[config.mk]
export PLATFORM = ihp-sg13g2
export DESIGN_NAME = uart_hex_tx_flat
export DESIGN_NICKNAME = d
export VERILOG_FILES = /design/src/rtl/uart_hex_tx_if.sv /design/src/rtl/uart_hex_tx.sv /design/src/flat_wrapper.sv
export SDC_FILE = /design/constraint.sdc
export NUM_CORES = 1
export LEC_CHECK = 0
export ABC_AREA = 0
export ABC_CLOCK_PERIOD_IN_PS = 1900
export BUFFER_PORTS_ARGS = -buffer_cell sg13g2_buf_2
export CORE_MARGIN = 22
export CORE_UTILIZATION = 45
export DETAILED_ROUTE_END_ITERATION = 10
export PLACE_DENSITY = 0.71
export SETUP_SLACK_MARGIN = 0.5
export SLEW_MARGIN = 5
export SYNTH_ARGS = -nofsm -noshare
export SYNTH_HDL_FRONTEND = slang
export SYNTH_SLANG_ARGS = --single-unit
[constraint.sdc]
create_clock -name clk -period 1.9 [get_ports clk]
set_clock_uncertainty 0.1 [all_clocks]
set_input_delay 0.38 -clock clk [delete_from_list [all_inputs] [get_ports clk]]
set_output_delay 0.38 -clock clk [all_outputs]
set_load 0.02 [all_outputs]
[src/rtl/uart_hex_tx_if.sv]
// Request/response bundle between the line controller and the hex line transmitter.
interface uart_hex_tx_if;
    logic        start;
    logic [7:0]  tag;
    logic        tag_en;
    logic [15:0] data;
    logic        busy;
    logic        done;

    modport master (output start, tag, tag_en, data, input busy, done);
    modport slave  (input start, tag, tag_en, data, output busy, done);
endinterface

[src/rtl/uart_hex_tx.sv]
// Sends "[tag]HHHH\r\n" for a captured 16-bit word as back-to-back 8N1 frames on uart_dout.
module uart_hex_tx #(
    parameter int unsigned CLKS_PER_BIT = 868
) (
    input  logic          clk,
    input  logic          rst,
    uart_hex_tx_if.slave  bus,
    output logic          uart_dout
);

    localparam int unsigned BAUD_W = $clog2(CLKS_PER_BIT);
    localparam logic [BAUD_W-1:0] BAUD_LAST = BAUD_W'(CLKS_PER_BIT - 1);
    localparam logic [2:0] IDX_FIRST_DIGIT = 3'd1;
    localparam logic [2:0] IDX_LF = 3'd6;

    typedef enum logic [2:0] {
        S_IDLE,
        S_START_BIT,
        S_DATA,
        S_STOP,
        S_FINISH
    } state_t;

    state_t            state_q, state_d;
    logic [BAUD_W-1:0] baud_q, baud_d;
    logic [2:0]        bit_q, bit_d;
    logic [2:0]        idx_q, idx_d;
    logic [7:0]        tag_q, tag_d;
    logic [15:0]       data_q, data_d;
    logic              busy_q, busy_d;
    logic              done_q, done_d;
    logic              dout_q, dout_d;
    logic              baud_tick_c;
    logic [7:0]        cur_byte_c;

    function automatic logic [7:0] hex_char(input logic [3:0] n);
        return (n < 4'd10) ? (8'h30 + {4'h0, n}) : (8'h37 + {4'h0, n});
    endfunction

    // Character at a given position of the response line.
    function automatic logic [7:0] line_byte(input logic [2:0] idx, input logic [7:0] t,
                                             input logic [15:0] d);
        case (idx)
            3'd0:    return t;
            3'd1:    return hex_char(d[15:12]);
            3'd2:    return hex_char(d[11:8]);
            3'd3:    return hex_char(d[7:4]);
            3'd4:    return hex_char(d[3:0]);
            3'd5:    return 8'h0D;
            default: return 8'h0A;
        endcase
    endfunction

    assign baud_tick_c = (baud_q == BAUD_LAST);

    // State, counters, captured payload and registered outputs.
    always_ff @(posedge clk) begin
        if (rst) begin
            state_q <= S_IDLE;
            baud_q  <= '0;
            bit_q   <= '0;
            idx_q   <= '0;
            tag_q   <= '0;
            data_q  <= '0;
            busy_q  <= 1'b0;
            done_q  <= 1'b0;
            dout_q  <= 1'b1;
        end else begin
            state_q <= state_d;
            baud_q  <= baud_d;
            bit_q   <= bit_d;
            idx_q   <= idx_d;
            tag_q   <= tag_d;
            data_q  <= data_d;
            busy_q  <= busy_d;
            done_q  <= done_d;
            dout_q  <= dout_d;
        end
    end

    // Next state and datapath.
    always_comb begin
        state_d = state_q;
        baud_d  = '0;
        bit_d   = bit_q;
        idx_d   = idx_q;
        tag_d   = tag_q;
        data_d  = data_q;
        case (state_q)
            S_IDLE: begin
                if (bus.start) begin
                    tag_d   = bus.tag;
                    data_d  = bus.data;
                    idx_d   = bus.tag_en ? 3'd0 : IDX_FIRST_DIGIT;
                    bit_d   = 3'd0;
                    state_d = S_START_BIT;
                end
            end
            S_START_BIT: begin
                baud_d = baud_tick_c ? '0 : baud_q + BAUD_W'(1);
                if (baud_tick_c) begin
                    bit_d   = 3'd0;
                    state_d = S_DATA;
                end
            end
            S_DATA: begin
                baud_d = baud_tick_c ? '0 : baud_q + BAUD_W'(1);
                if (baud_tick_c) begin
                    if (bit_q == 3'd7) state_d = S_STOP;
                    else               bit_d = bit_q + 3'd1;
                end
            end
            S_STOP: begin
                baud_d = baud_tick_c ? '0 : baud_q + BAUD_W'(1);
                if (baud_tick_c) begin
                    if (idx_q == IDX_LF) begin
                        state_d = S_FINISH;
                    end else begin
                        idx_d   = idx_q + 3'd1;
                        state_d = S_START_BIT;
                    end
                end
            end
            S_FINISH: state_d = S_IDLE;
            default:  state_d = S_IDLE;
        endcase
    end

    // Outputs follow the state being entered, so they register in step with it.
    always_comb begin
        busy_d     = 1'b0;
        done_d     = 1'b0;
        dout_d     = 1'b1;
        cur_byte_c = line_byte(idx_d, tag_d, data_d);
        case (state_d)
            S_START_BIT: begin busy_d = 1'b1; dout_d = 1'b0; end
            S_DATA:      begin busy_d = 1'b1; dout_d = cur_byte_c[bit_d]; end
            S_STOP:      busy_d = 1'b1;
            S_FINISH:    done_d = 1'b1;
            default:     ;
        endcase
    end

    assign bus.busy  = busy_q;
    assign bus.done  = done_q;
    assign uart_dout = dout_q;

endmodule

[src/flat_wrapper.sv]
// flat-port wrapper written by rule: the top's interface ports become plain ports
module uart_hex_tx_flat 
#(
    parameter int unsigned CLKS_PER_BIT = 868
)
  (clk, rst, uart_dout, bus_start, bus_tag, bus_tag_en, bus_data, bus_busy, bus_done);
  uart_hex_tx_if bus_i ();
  input  logic clk;
  input  logic rst;
  output logic uart_dout;
  input wire logic [$bits(bus_i.start)-1:0] bus_start;
  input wire logic [$bits(bus_i.tag)-1:0] bus_tag;
  input wire logic [$bits(bus_i.tag_en)-1:0] bus_tag_en;
  input wire logic [$bits(bus_i.data)-1:0] bus_data;
  output wire logic [$bits(bus_i.busy)-1:0] bus_busy;
  output wire logic [$bits(bus_i.done)-1:0] bus_done;
  assign bus_i.start = bus_start;
  assign bus_i.tag = bus_tag;
  assign bus_i.tag_en = bus_tag_en;
  assign bus_i.data = bus_data;
  assign bus_busy = bus_i.busy;
  assign bus_done = bus_i.done;
  uart_hex_tx #(.CLKS_PER_BIT(CLKS_PER_BIT)) u_core (.clk(clk), .rst(rst), .bus(bus_i), .uart_dout(uart_dout));
endmodule
# Yosys cells after proc, flatten, opt, wreduce, memory -nomap -nowiden
# Index checks and enable logic that the tools add are counted.
# Widths: inputs -> output; s select.
[op_classes]
n_eq_ne = 15
mux = 31
add_sub_neg = 11
n_lt_le_gt_ge = 5
reduce_logical = 5
bitwise = 1
[ops]
columns = ["cell", "n"]
rows = [
  ["$add 6x4->7 const A", 8],
  ["$mux 8", 6],
  ["$pmux 8 s6", 1],
  ["$mux 3", 13],
  ["$mux 16", 2],
  ["$eq 3x2->1 const B", 6],
  ["$lt 4x4->1 const B", 4],
  ["$eq 3x3->1 const B", 5],
  ["$pmux 3 s4", 1],
  ["$add 10x1->10 const B", 1],
  ["$eq 10x10->1 const B", 1],
  ["$eq 3x1->1 const B", 3],
  ["$pmux 3 s3", 1],
  ["$reduce_or 3->1", 3],
  ["$add 3x1->3 const B", 2],
  ["$logic_not 3->1", 2],
  ["$pmux 3 s2", 1],
  ["$lt 3x4->1 const B", 1],
  ["$mux 1", 4],
  ["$bmux 1 s3", 1],
  ["$pmux 1 s2", 1],
  ["$not 1->1", 1],
]
[word_totals]
word_cells = 77
inputBits = 28
register_bits = 46
out_inout_bits = 3

# Depth between registers and ports, before layout
# Gate-level depths: netlist of the first run.
[logic_depth]
depth_word = 9
ltp_mapped = 13
depth_no_buf = 9

# Worst setup path after synthesis of the first run
# OpenSTA, ideal clock, no wires.
[synth_timing]
kind = "flip-flop to flip-flop"
startpoint = "register u_core.bus.done (netlist name)"
endpoint = "register u_core.dout_q (netlist: u_core.uart_dout)"
slack_ns = 0.144
path_buffers = 2
setup_time_ns = 0.123
required_time_ns = 1.677
path_stages_with_launch = 12
arrival_ns = 1.532
path_cell_list = "dfrbpq_1 -> buf_16 -> nand3b_1 -> buf_4 -> nor4_2 -> nand3_1 -> nand2_2 -> mux2_1 -> o21ai_1 -> a21oi_1 -> a22oi_1 -> o21ai_1"
[synth_rtl]
columns = ["element", "line", "source"]
rows = [
  ["to (signal assigned)", "uart_hex_tx.sv:77", "dout_q <= dout_d;"],
  ["to (decl)", "uart_hex_tx.sv:32", "logic dout_q, dout_d;"],
]

==> metrics.md, run 1 <==
| Metric | Value |
|---|---|
| Status | `finished, final reports clean` |
| Max-fanout violation count | `0` |
| H-tree depth | `3` |
| Leakage | `361.4 nW` |
| Placed inst area | `6445 um2` |
| Startpoint type of the worst setup path | `flip-flop` |
| Total Power | `2.005 mW` |
| Clock Tree Buf Depth | `2` |
| Initial DRC count | `181` |
| Final Hold Viols | `0` |
| Top FF cell, synth | `dfrbpq_1` |
| Cell Rows | `29` |
| GP Congestion | `0.5128` |
| Tap cells | `0` |
| Worst EP required | `1.92 ns` |
| Final setup fails | `0` |
| Maximum clock rate | `0.5674 GHz` |
| RSZ-0062 raised after global routing | `yes` |
| Insertion delay of the later-clocked pin in the worst-skew pair | `0.24 ns` |
| Largest net degree at the start of global routing | `9` |
| Cells after Synth | `409` |
| Final WL | `11.97 mm` |
| CTS Sinks | `45` |
| Clock transition at the registers of the reported paths | `0.05 ns` |
| Share of layout cells above drive strength 1 | `18.42%` |
| R2R setup slack | `0.14 ns` |
| Routed Antenna Nets | `0` |
| Max Cap Viol | `0` |
| Num ports | `31` |
| Port bufs | `30` |
| Via count | `3160` |
| Core area | `12370 um2` |
| Hold path depth | `1` |
| Fin. max-slew vios | `0` |
| Crit Path Class | `reg -> reg` |
| Register bit count reported by yosys | `45` |
| Wire length on Metal2 | `6.166 mm` |
| Design area | `7063 um2` |
| Initial Utilization | `46.74%` |
| Ys Warns | `1` |
| R2R Path End | `u_core.uart_dout` |
| CTS Hold Bufs | `0` |
| Pwr/cell area | `283.8 nW/um2` |
| Mapped Area | `5779 um2` |
| Num CTS Buffers | `9` |
| Wire per inst | `22.04 um` |
| CTS Root Cell | `buf_4` |
| Fillers | `711` |
| Most common cell after layout, fill and taps aside | `buf_1` |
| Post-DP HPWL | `9.244 mm` |
| Reg2reg path depth | `12` |
| Vias in the first global route | `3186` |
| Grt total ovfl | `0` |
| Die X-Extent | `157.3 um` |
| DIE HEIGHT | `157.3 um` |
| DRT Pass-1 Iters | `4` |
| Worst VDD drop | `3.711 mV` |
| Rel. slew slack | `90.49%` |
| Worst Min Path Start | `u_core.baud_q[0]` |
| Crit end category | `flip-flop` |
| Avg Cell Area, Syn | `14.13 um2` |
| Worst-path fanout max | `5` |
| Initial antenna violation count | `0` |
| Least-Margin Pin Slew | `0.2384 ns` |
| Wire length on Metal3 | `5.217 mm` |
| Worst Hold Class | `reg -> reg` |
| Most frequent cells in the layout | `buf_1, tiehi, buf_2` |
| CTS tree | `built` |
| Register area share after synthesis | `38.15%` |
| Worst EP arrival | `1.79 ns` |
| Area leader, netlist | `dfrbpq_1` |
| Hold path endpoint | `u_core.baud_q[0]` |
| Period utilization | `92.76%` |
| Antenna Cells | `0` |
| Post-route minimum period | `1.763 ns` |
| Area added between synthesis and finish | `22.23%` |
| Via density per instance | `5.820` |
| Total track usage | `6.758%` |
| Top cells by area, synth | `dfrbpq_1, a21oi_1, o21ai_1, mux2_1, nor2_1` |
| Synth top area share | `38.15%` |
| R2R Path Start | `u_core.bus.done` |
| Fin nets | `570` |
| Residual DRC | `0` |
| First-pass GRT wire length | `19.17 mm` |
| Die ar. | `24750 um2` |
| Synth unique cells | `35` |
| Metal4 wire len | `583 um` |
## worst max-delay path, stage by stage (launching register included)
cell	delay [ns]
dfrbpq_2	0.19
nand3b_1	0.12
buf_4	0.11
or4_1	0.22
buf_1	0.09
nor3_2	0.19
buf_1	0.12
nor3_1	0.04
mux2_1	0.13
a221oi_1	0.15
o21ai_1	0.08
nand3b_1	0.06
o21ai_1	0.06
## worst max-delay path by stage
stage                            from          endpoint  slack, ns  depth (start not counted)
floorplan             u_core.bus.done  u_core.uart_dout       0.24                         11
global placement            bus_start  u_core.uart_dout      0.003                         11
detailed placement          bus_start  u_core.uart_dout      -0.02                         11
CTS                   u_core.bus.done  u_core.uart_dout       0.21                         11
global route        u_core.state_q[0]  u_core.uart_dout       0.03                         12
finish                u_core.bus.done  u_core.uart_dout       0.14                         12
## routing by layer
metal   global-route usage, %  vias up  part of all wire, %
Metal5                      0        -                    0
Metal4                0.09479        0                  4.9
Metal3                  10.71       94                   44
Metal2                  17.00     1385                   52
Metal1                      -     1681                    -
## kinds of logic after synthesis
logic type	synth area share (%)
simple gates	30.14
buf+inv	5.777
xor+xnor	3.517
other cells	0.1256
compound gates	16.95
flops	38.15
mux	5.338
## sequential cells by signal (all words and copies together) (netlist names)
name and cells:
u_core.tag_q 8, u_core.state_q 2, u_core.bus.done 1, u_core.bit_q 3
u_core.bus.busy 1, u_core.idx_q 3, u_core.uart_dout 1, u_core.baud_q 10
u_core.data_q 16
## timing repair
action                                 in CTS  in global routing
endpoints found under the hold margin       0                  0
pin swaps                                  19                 14
resized for setup                          24                 22
setup buffers                              17                 16
setup endpoints to repair                  19                 17
## cell type report
class	instances	area [um2]	area share, %
multi-input cells	325	3344	47.34
clock inverters	3	16.33	0.2312
tie cells	45	326.6	4.624
inverters	12	65.32	0.9247
flip-flops and latches	45	2214	31.34
clock buffers	9	130.6	1.849
repair buffers	104	967.1	13.69
## stage by stage
step | hold WS, ns | TNS, ns | utilization [%] | std cells | setup WS, ns
floorplan | 0.1564 | 0 | - | 453 | 0.2416
global placement | 0.1650 | 0 | 52.12 | 498 | 0.002672
detailed placement | 0.1696 | -0.01978 | 52.12 | 498 | -0.01978
CTS | 0.1824 | 0 | 55.55 | 527 | 0.2106
global route | 0.1815 | 0 | 57.12 | 543 | 0.03209
finish | 0.1820 | 0 | 57.12 | 543 | 0.1375
## cell usage after synthesis (3+ instances only)
library cell	count
nand2b_1	15
a21o_1	7
nand3b_1	6
a21oi_1	41
a221oi_1	7
xor2_1	9
nand4_1	7
nand3_1	15
and2_1	11
nor4_1	8
nor2_1	41
nand2_1	38
xnor2_1	5
buf_4	4
nor2b_1	18
o21ai_1	38
mux2_1	17
and3_1	3
or2_1	6
buf_2	7
buf_1	14
nor3_1	16
inv_1	12
dfrbpq_1	45
a22oi_1	4
## where the power goes
part           internal [mW]  switching (mW)
sequential              1.32          0.0164
combinational          0.123           0.144
clock                  0.179           0.219
No activity file was read; power rests on OpenSTA's default activity.
==> inputs of run 2 (changes only) <==
- BUFFER_PORTS_ARGS: -buffer_cell sg13g2_buf_2 -> -buffer_cell sg13g2_buf_4
- REMOVE_ABC_BUFFERS: default -> 1
==> run 2 against run 1 <==
Compared with the run above:
- first-iteration DRC count increased by 43%
- largest cell class unchanged
- largest power group unchanged
- register-to-register slack got worse by 0.02 ns
- count of clock-buffer cells in the layout unchanged
- sequential power barely moved
- core utilization increased by 2.6 points
- worst setup slack got worse by 0.023 ns
- routed wire length increased by 5.3%
==> metrics.md, run 2 (same netlist as run 1, synthesis figures left out) <==
| Metric | Value |
|---|---|
| Wire per inst | `22.79 um (+3.4%)` |
| Tap cells | `0 (unchanged)` |
| Most common cell after layout, fill and taps aside | `buf_1` |
| Maximum clock rate | `0.5602 GHz (-1.3%)` |
| Fin nets | `580 (+1.8%)` |
| Wire length on Metal2 | `6.273 mm (+1.7%)` |
| Comb power frac | `14.4% (+1.1 points)` |
| Cell Rows | `29 (unchanged)` |
| Initial DRC count | `259 (+43%)` |
| GP Congestion | `0.5542 (+8.1%)` |
| Initial Utilization | `46.74% (unchanged)` |
| Final setup fails | `0 (unchanged)` |
| Largest net degree at the start of global routing | `9 (unchanged)` |
| Routed Antenna Nets | `0 (unchanged)` |
| Initial antenna violation count | `0 (unchanged)` |
| Least-Margin Pin Slew | `0.2427 ns (+0.004289 ns)` |
| Port bufs | `30 (unchanged)` |
| Clock transition at the registers of the reported paths | `0.05 ns (about the same)` |
| Worst VDD drop | `4.166 mV (+12%)` |
| Leakage | `349.9 nW (-3.2%)` |
| Crit path cell chain | `nand3b_1 -> or4_1 -> o21ai_1 -> a21oi_2 -> buf_1 -> a21oi_2 -> a21oi_2 -> a221oi_1 -> nand3b_1 -> o21ai_1` |
| RSZ-0062 raised after global routing | `yes` |
| Worst EP required | `1.93 ns (about the same)` |
| Rel. slew slack | `90.32% (-0.17 points)` |
| CTS Root Cell | `buf_4` |
| Worst path most repeated cell | `a21oi_2` |
| Crit-path slowest cell | `or4_1` |
| Num CTS Buffers | `9 (unchanged)` |
| Crit Path Class | `reg -> reg` |
| Worst EP arrival | `1.81 ns (+0.02 ns)` |
| Vias in the first global route | `3254 (+2.1%)` |
| Via density per instance | `5.960 (+2.4%)` |
| Die X-Extent | `157.3 um (unchanged)` |
| Flop pwr share | `66.0% (-0.8 points)` |
| Antenna Cells | `0 (unchanged)` |
| DRT Pass-1 Iters | `4 (unchanged)` |
| Post-DP HPWL | `9.480 mm (+2.6%)` |
| Final WS setup | `0.1149 ns (-0.02258 ns)` |
| Placed inst area | `6597 um2 (+2.4%)` |
| Post-route minimum period | `1.785 ns (+0.02258 ns)` |
| Crit end category | `flip-flop` |
| Final WL | `12.60 mm (+5.3%)` |
| Grt total ovfl | `0 (unchanged)` |
| Share of layout cells above drive strength 1 | `21.88% (+3.5 points)` |
| Fillers | `680 (-4.4%)` |
| Fin. max-slew vios | `0 (unchanged)` |
| Sw power | `0.3858 mW (+1.6%)` |
| DIE HEIGHT | `157.3 um (unchanged)` |
| CTS tree | `built` |
| Pwr/cell area | `274.8 nW/um2 (-3.2%)` |
| Worst-path fanout max | `7 (+2)` |
| Residual DRC | `0 (unchanged)` |
| First-pass GRT wire length | `19.96 mm (+4.1%)` |
| Largest registers in the final layout | `u_core.data_q: 16 flops, u_core.baud_q: 10 flops, u_core.tag_q: 8 flops` |
| Via count | `3296 (+4.3%)` |
| CTS Sinks | `45 (unchanged)` |
| Startpoint type of the worst setup path | `flip-flop` |
| Clock Tree Buf Depth | `2 (unchanged)` |
| Max-fanout violation count | `0 (unchanged)` |
| Clock share of power | `19.6% (-0.3 points)` |
| Area added between synthesis and finish | `27.82%` |
| Final Hold Viols | `0 (unchanged)` |
| Largest register FFs | `16 (unchanged)` |
| Place WS | `-0.004730 ns (+0.01505 ns)` |
| Num ports | `31 (unchanged)` |
| Wire length on Metal3 | `5.838 mm (+12%)` |
| Max Cap Viol | `0 (unchanged)` |
| Hold_ws | `0.1613 ns (-0.02070 ns)` |
| Worst Hold Class | `reg -> reg` |
| Core area | `12370 um2 (unchanged)` |
| Status | `finished, final reports clean` |
| Int Power | `1.644 mW (+1.2%)` |
| H-tree depth | `3 (unchanged)` |
| Metal4 wire len | `483 um (-17%)` |
| Die ar. | `24750 um2 (unchanged)` |
| Most frequent cells in the layout | `buf_1, buf_4, tiehi` |
| Period utilization | `93.95% (+1.2 points)` |
| Slowest stage delay, CP | `0.25 ns (+0.03 ns)` |
| Total track usage | `7.094% (+0.34 points)` |
| Design area | `7386 um2 (+4.6%)` |
| Most flop-heavy register | `u_core.data_q` |
| Insertion delay of the later-clocked pin in the worst-skew pair | `0.24 ns (about the same)` |
| Switching Share | `19.00% (+0.061 points)` |
[run 2: cell types whose count changed in the layout (fill, tap and decap cells not counted), sizes merged]
cell	previous run	this run
buf	113	123
[run 2: routing by layer]
layer   global-route usage (%)  part of all wire (%)  vias up
Metal1                       -                     -     1701
Metal2                   17.18                    50     1494
Metal5                       0                 0.048        -
Metal3                   11.77                    46       99
Metal4                 0.07583                   3.8        2
[run 2: final timing paths]
check | startpoint | to | slack, ns | cells after the start
max | u_core.bus.done | u_core.uart_dout | 0.11 | 10
min | u_core.baud_q[0] | u_core.baud_q[0] | 0.16 | 1
max reg2reg | u_core.bus.done | u_core.uart_dout | 0.11 | 10
min reg2reg | u_core.baud_q[0] | u_core.baud_q[0] | 0.16 | 1
[run 2: timing repair]
item / CTS / global route
setup endpoints to repair: 17 / 24
hold buffers: 0 / 0
gates resized for setup: 44 / 25
pin swaps: 28 / 13
setup buffers: 28 / 15
[run 2: area by class of cell]
| class | count | area (um2) | share of cell area, % |
|---|---|---|---|
| Clock inverter | 3 | 16.33 | 0.2211 |
| Sequential cell | 45 | 2221 | 30.07 |
| Tie cell | 45 | 326.6 | 4.422 |
| Clock buffer | 9 | 130.6 | 1.769 |
| Timing Repair Buffer | 114 | 1245 | 16.85 |
| Inverter | 12 | 67.13 | 0.9089 |
| Multi-Input combinational cell | 325 | 3380 | 45.76 |
[run 2: power by group through the flow]
stage	Clock, mW	Sequential [mW]	Combinational (mW)
final	0.397	1.34	0.293
after global routing	0.450	1.34	0.319
after CTS	0.413	1.34	0.280
after detailed placement	0	1.36	0.266
after global placement	0	1.35	0.264
after floorplan	0	1.35	0.157
[run 2: stage by stage]
stage | total power, mW | utilization (%) | instances | TNS, ns
after global routing | 2.109 | 59.74 | 553 | 0
after global placement | 1.618 | 53.35 | 498 | 0
after CTS | 2.032 | 57.70 | 538 | 0
after detailed placement | 1.621 | 53.35 | 498 | -0.004730
final | 2.030 | 59.74 | 553 | 0
after floorplan | 1.510 | - | 427 | -0.4764
[run 2: worst max-delay path, delay by kind of cell (launching register included)]
kind | cells | cell delay, ns
and+or+nand+nor | 3 | 0.56
DFF | 1 | 0.19
AOI/OAI and AO/OA | 6 | 0.70
buffers and inverters | 1 | 0.11
==> inputs of run 3 (changes only) <==
- CORE_UTILIZATION: 45 -> 53
- PLACE_DENSITY: 0.71 -> 0.8
==> run 3 against run 2 <==
Compared with the run above:
- sequential cell count did not move
- first-iteration DRC count increased by 19%
- count of clock-buffer cells in the layout stayed put
- routed wire length increased by 7.1%
- global-route usage grew 0.59 points
- via count increased by 7.5%
- critical endpoint unchanged
- largest cell class unchanged
- largest power group unchanged
- highest routed layer unchanged
==> metrics.md, run 3 (same netlist as run 1, synthesis figures left out) <==
| Metric | Value |
|---|---|
| Worst-path fanout max | `4 (-3)` |
| Crit-path slowest cell | `o21ai_1` |
| Slowest stage delay, CP | `0.26 ns (about the same)` |
| Place WS | `0.02131 ns (+0.02604 ns)` |
| Design area | `7472 um2 (+1.2%)` |
| Crit path cell chain | `or2_1 -> buf_1 -> or4_1 -> o21ai_1 -> a21oi_2 -> buf_2 -> buf_1 -> nor3_1 -> o21ai_1 -> a22oi_1 -> o21ai_1` |
| Final Hold Viols | `0 (unchanged)` |
| Post-route minimum period | `1.894 ns (+0.1092 ns)` |
| Hold_ws | `0.1676 ns (+0.006267 ns)` |
| Crit Path Class | `reg -> reg` |
| CTS tree | `built` |
| Hold path depth | `1 (unchanged)` |
| Metal4 wire len | `981 um (+100%)` |
| Most flop-heavy register | `u_core.data_q` |
| Hold path endpoint | `u_core.baud_q[0]` |
| Largest register FFs | `16 (unchanged)` |
| Wire length on Metal3 | `5.720 mm (-2.0%)` |
| Core area | `10630 um2 (-14%)` |
| Largest registers in the final layout | `u_core.data_q: 16 flops, u_core.baud_q: 10 flops, u_core.tag_q: 8 flops` |
| DIE HEIGHT | `148.4 um (-5.7%)` |
| Pwr/cell area | `271.8 nW/um2 (-1.1%)` |
| Initial DRC count | `309 (+19%)` |
| R2R Path End | `u_core.uart_dout` |
| First-pass GRT wire length | `19.55 mm (-2.1%)` |
| Fin. max-slew vios | `0 (unchanged)` |
| Clock transition at the registers of the reported paths | `0.04 ns (about the same)` |
| Most common cell after layout, fill and taps aside | `buf_1` |
| Placed inst area | `6626 um2 (+0.44%)` |
| Layout Cells excl Fill | `565 (+2.2%)` |
| Max-fanout violation count | `0 (unchanged)` |
| Vias in the first global route | `3246 (-0.25%)` |
| Via count | `3542 (+7.5%)` |
| DRT Pass-1 Iters | `4 (unchanged)` |
| Tap cells | `0 (unchanged)` |
| Worst path most repeated cell | `o21ai_1` |
| Largest net degree at the start of global routing | `9 (unchanged)` |
| Final WS setup | `0.005715 ns (-0.1092 ns)` |
| Worst EP arrival | `1.91 ns (+0.10 ns)` |
| Cell Rows | `27 (-6.9%)` |
| Residual DRC | `0 (unchanged)` |
| R2R Path Start | `u_core.baud_q[3]` |
| Register Area | `2219 um2 (about the same)` |
| Total track usage | `7.686% (+0.59 points)` |
| Multi-input logic area | `3404 um2 (+0.70%)` |
| Worst EP required | `1.92 ns (about the same)` |
| Antenna Cells | `0 (unchanged)` |
| Via density per instance | `6.269 (+5.2%)` |
| Initial antenna violation count | `0 (unchanged)` |
| Crit end category | `flip-flop` |
| Status | `finished, final reports clean` |
| RSZ-0062 raised after global routing | `yes` |
| Dpl cells | `501 (+0.60%)` |
| Top sig layer | `Metal5` |
| Die ar. | `22030 um2 (-11%)` |
| Port bufs | `30 (unchanged)` |
| Reg2reg path depth | `11 (+1)` |
| Wire length on Metal2 | `6.760 mm (+7.8%)` |
| CTS Sinks | `45 (unchanged)` |
| Startpoint type of the worst setup path | `flip-flop` |
| Fillers | `534 (-21%)` |
| Worst VDD drop | `2.658 mV (-36%)` |
| Routed Antenna Nets | `0 (unchanged)` |
| GP Congestion | `0.5323 (-4.0%)` |
| Max Cap Viol | `0 (unchanged)` |
| Fin nets | `592 (+2.1%)` |
| Num CTS Buffers | `9 (unchanged)` |
| Most frequent cells in the layout | `buf_1, tiehi, buf_4` |
| Initial Utilization | `54.36% (+7.6 points)` |
| Insertion delay of the later-clocked pin in the worst-skew pair | `0.24 ns (about the same)` |
| Worst Hold Class | `reg -> reg` |
| Leakage | `239.9 nW (-31%)` |
| Area added between synthesis and finish | `29.29%` |
| Num ports | `31 (unchanged)` |
| Least-Margin Pin Slew | `0.2801 ns (+0.03742 ns)` |
| Post-DP HPWL | `9.541 mm (+0.65%)` |
| Maximum clock rate | `0.5279 GHz (-5.8%)` |
| Final WL | `13.49 mm (+7.1%)` |
| Share of layout cells above drive strength 1 | `21.59% (-0.29 points)` |
| H-tree depth | `3 (unchanged)` |
| Wire per inst | `23.88 um (+4.8%)` |
| R2R setup slack | `0.006 ns (-0.11 ns)` |
| CTS Hold Bufs | `0 (unchanged)` |
| Total Power | `2.031 mW (about the same)` |
| Final setup fails | `0 (unchanged)` |
| Period utilization | `99.70% (+5.7 points)` |
| Worst Min Path Start | `u_core.baud_q[0]` |
| Clock Tree Buf Depth | `2 (unchanged)` |
| Die X-Extent | `148.4 um (-5.7%)` |
| Rel. slew slack | `88.83% (-1.5 points)` |
| CTS Root Cell | `buf_4` |
| Grt total ovfl | `0 (unchanged)` |
run 3: layer usage:
| metal | global-route usage (%) | vias to the layer above |
|---|---|---|
| Metal4 | 0.04241 | 9 |
| Metal2 | 19.78 | 1618 |
| Metal3 | 11.89 | 184 |
| Metal5 | 0 | - |
| Metal1 | - | 1731 |
run 3: worst max path at each step:
stage                     start          endpoint  slack (ns)
2_1_floorplan         bus_start  u_core.uart_dout       -0.48
3_3_place_gp          bus_start  u_core.uart_dout        0.06
3_5_place_dp          bus_start  u_core.uart_dout        0.02
4_1_cts         u_core.bus.done  u_core.uart_dout        0.17
5_1_grt        u_core.baud_q[3]  u_core.uart_dout       -0.09
6_report       u_core.baud_q[3]  u_core.uart_dout       0.006
run 3: layout make-up:
cell class | count | share of cell area (%)
Multi-Input combinational cell | 325 | 45.56
Sequential cell | 45 | 29.70
Timing Repair Buffer | 126 | 17.48
Tie cell | 45 | 4.371
Clock buffer | 9 | 1.748
Inverter | 12 | 0.9228
Clock inverter | 3 | 0.2186
run 3: critical path: cells and delay by family (launching register included):
family / cells / cell delay [ns]
simple gates: 3 / 0.50
compound gates: 5 / 0.72
buf+inv: 3 / 0.28
flops: 1 / 0.19
run 3: power by group:
part           switching [mW]  total [mW]  internal, mW
clock network           0.214       0.393         0.179
logic                   0.156       0.298         0.142
registers              0.0167        1.34          1.32
run 3: repair_timing:
item                       4_1_cts  5_1_grt
setup endpoints to repair       11       14
pin swaps                       21       31
cloned                           0        0
resized for setup               25       36
setup buffers                   21       31
run 3: per-stage QoR:
step	TNS, ns	utilization (%)
2_1_floorplan	-0.4764	-
3_3_place_gp	0	62.33
3_5_place_dp	0	62.33
4_1_cts	0	66.12
5_1_grt	-0.08719	70.29
6_report	0	70.29
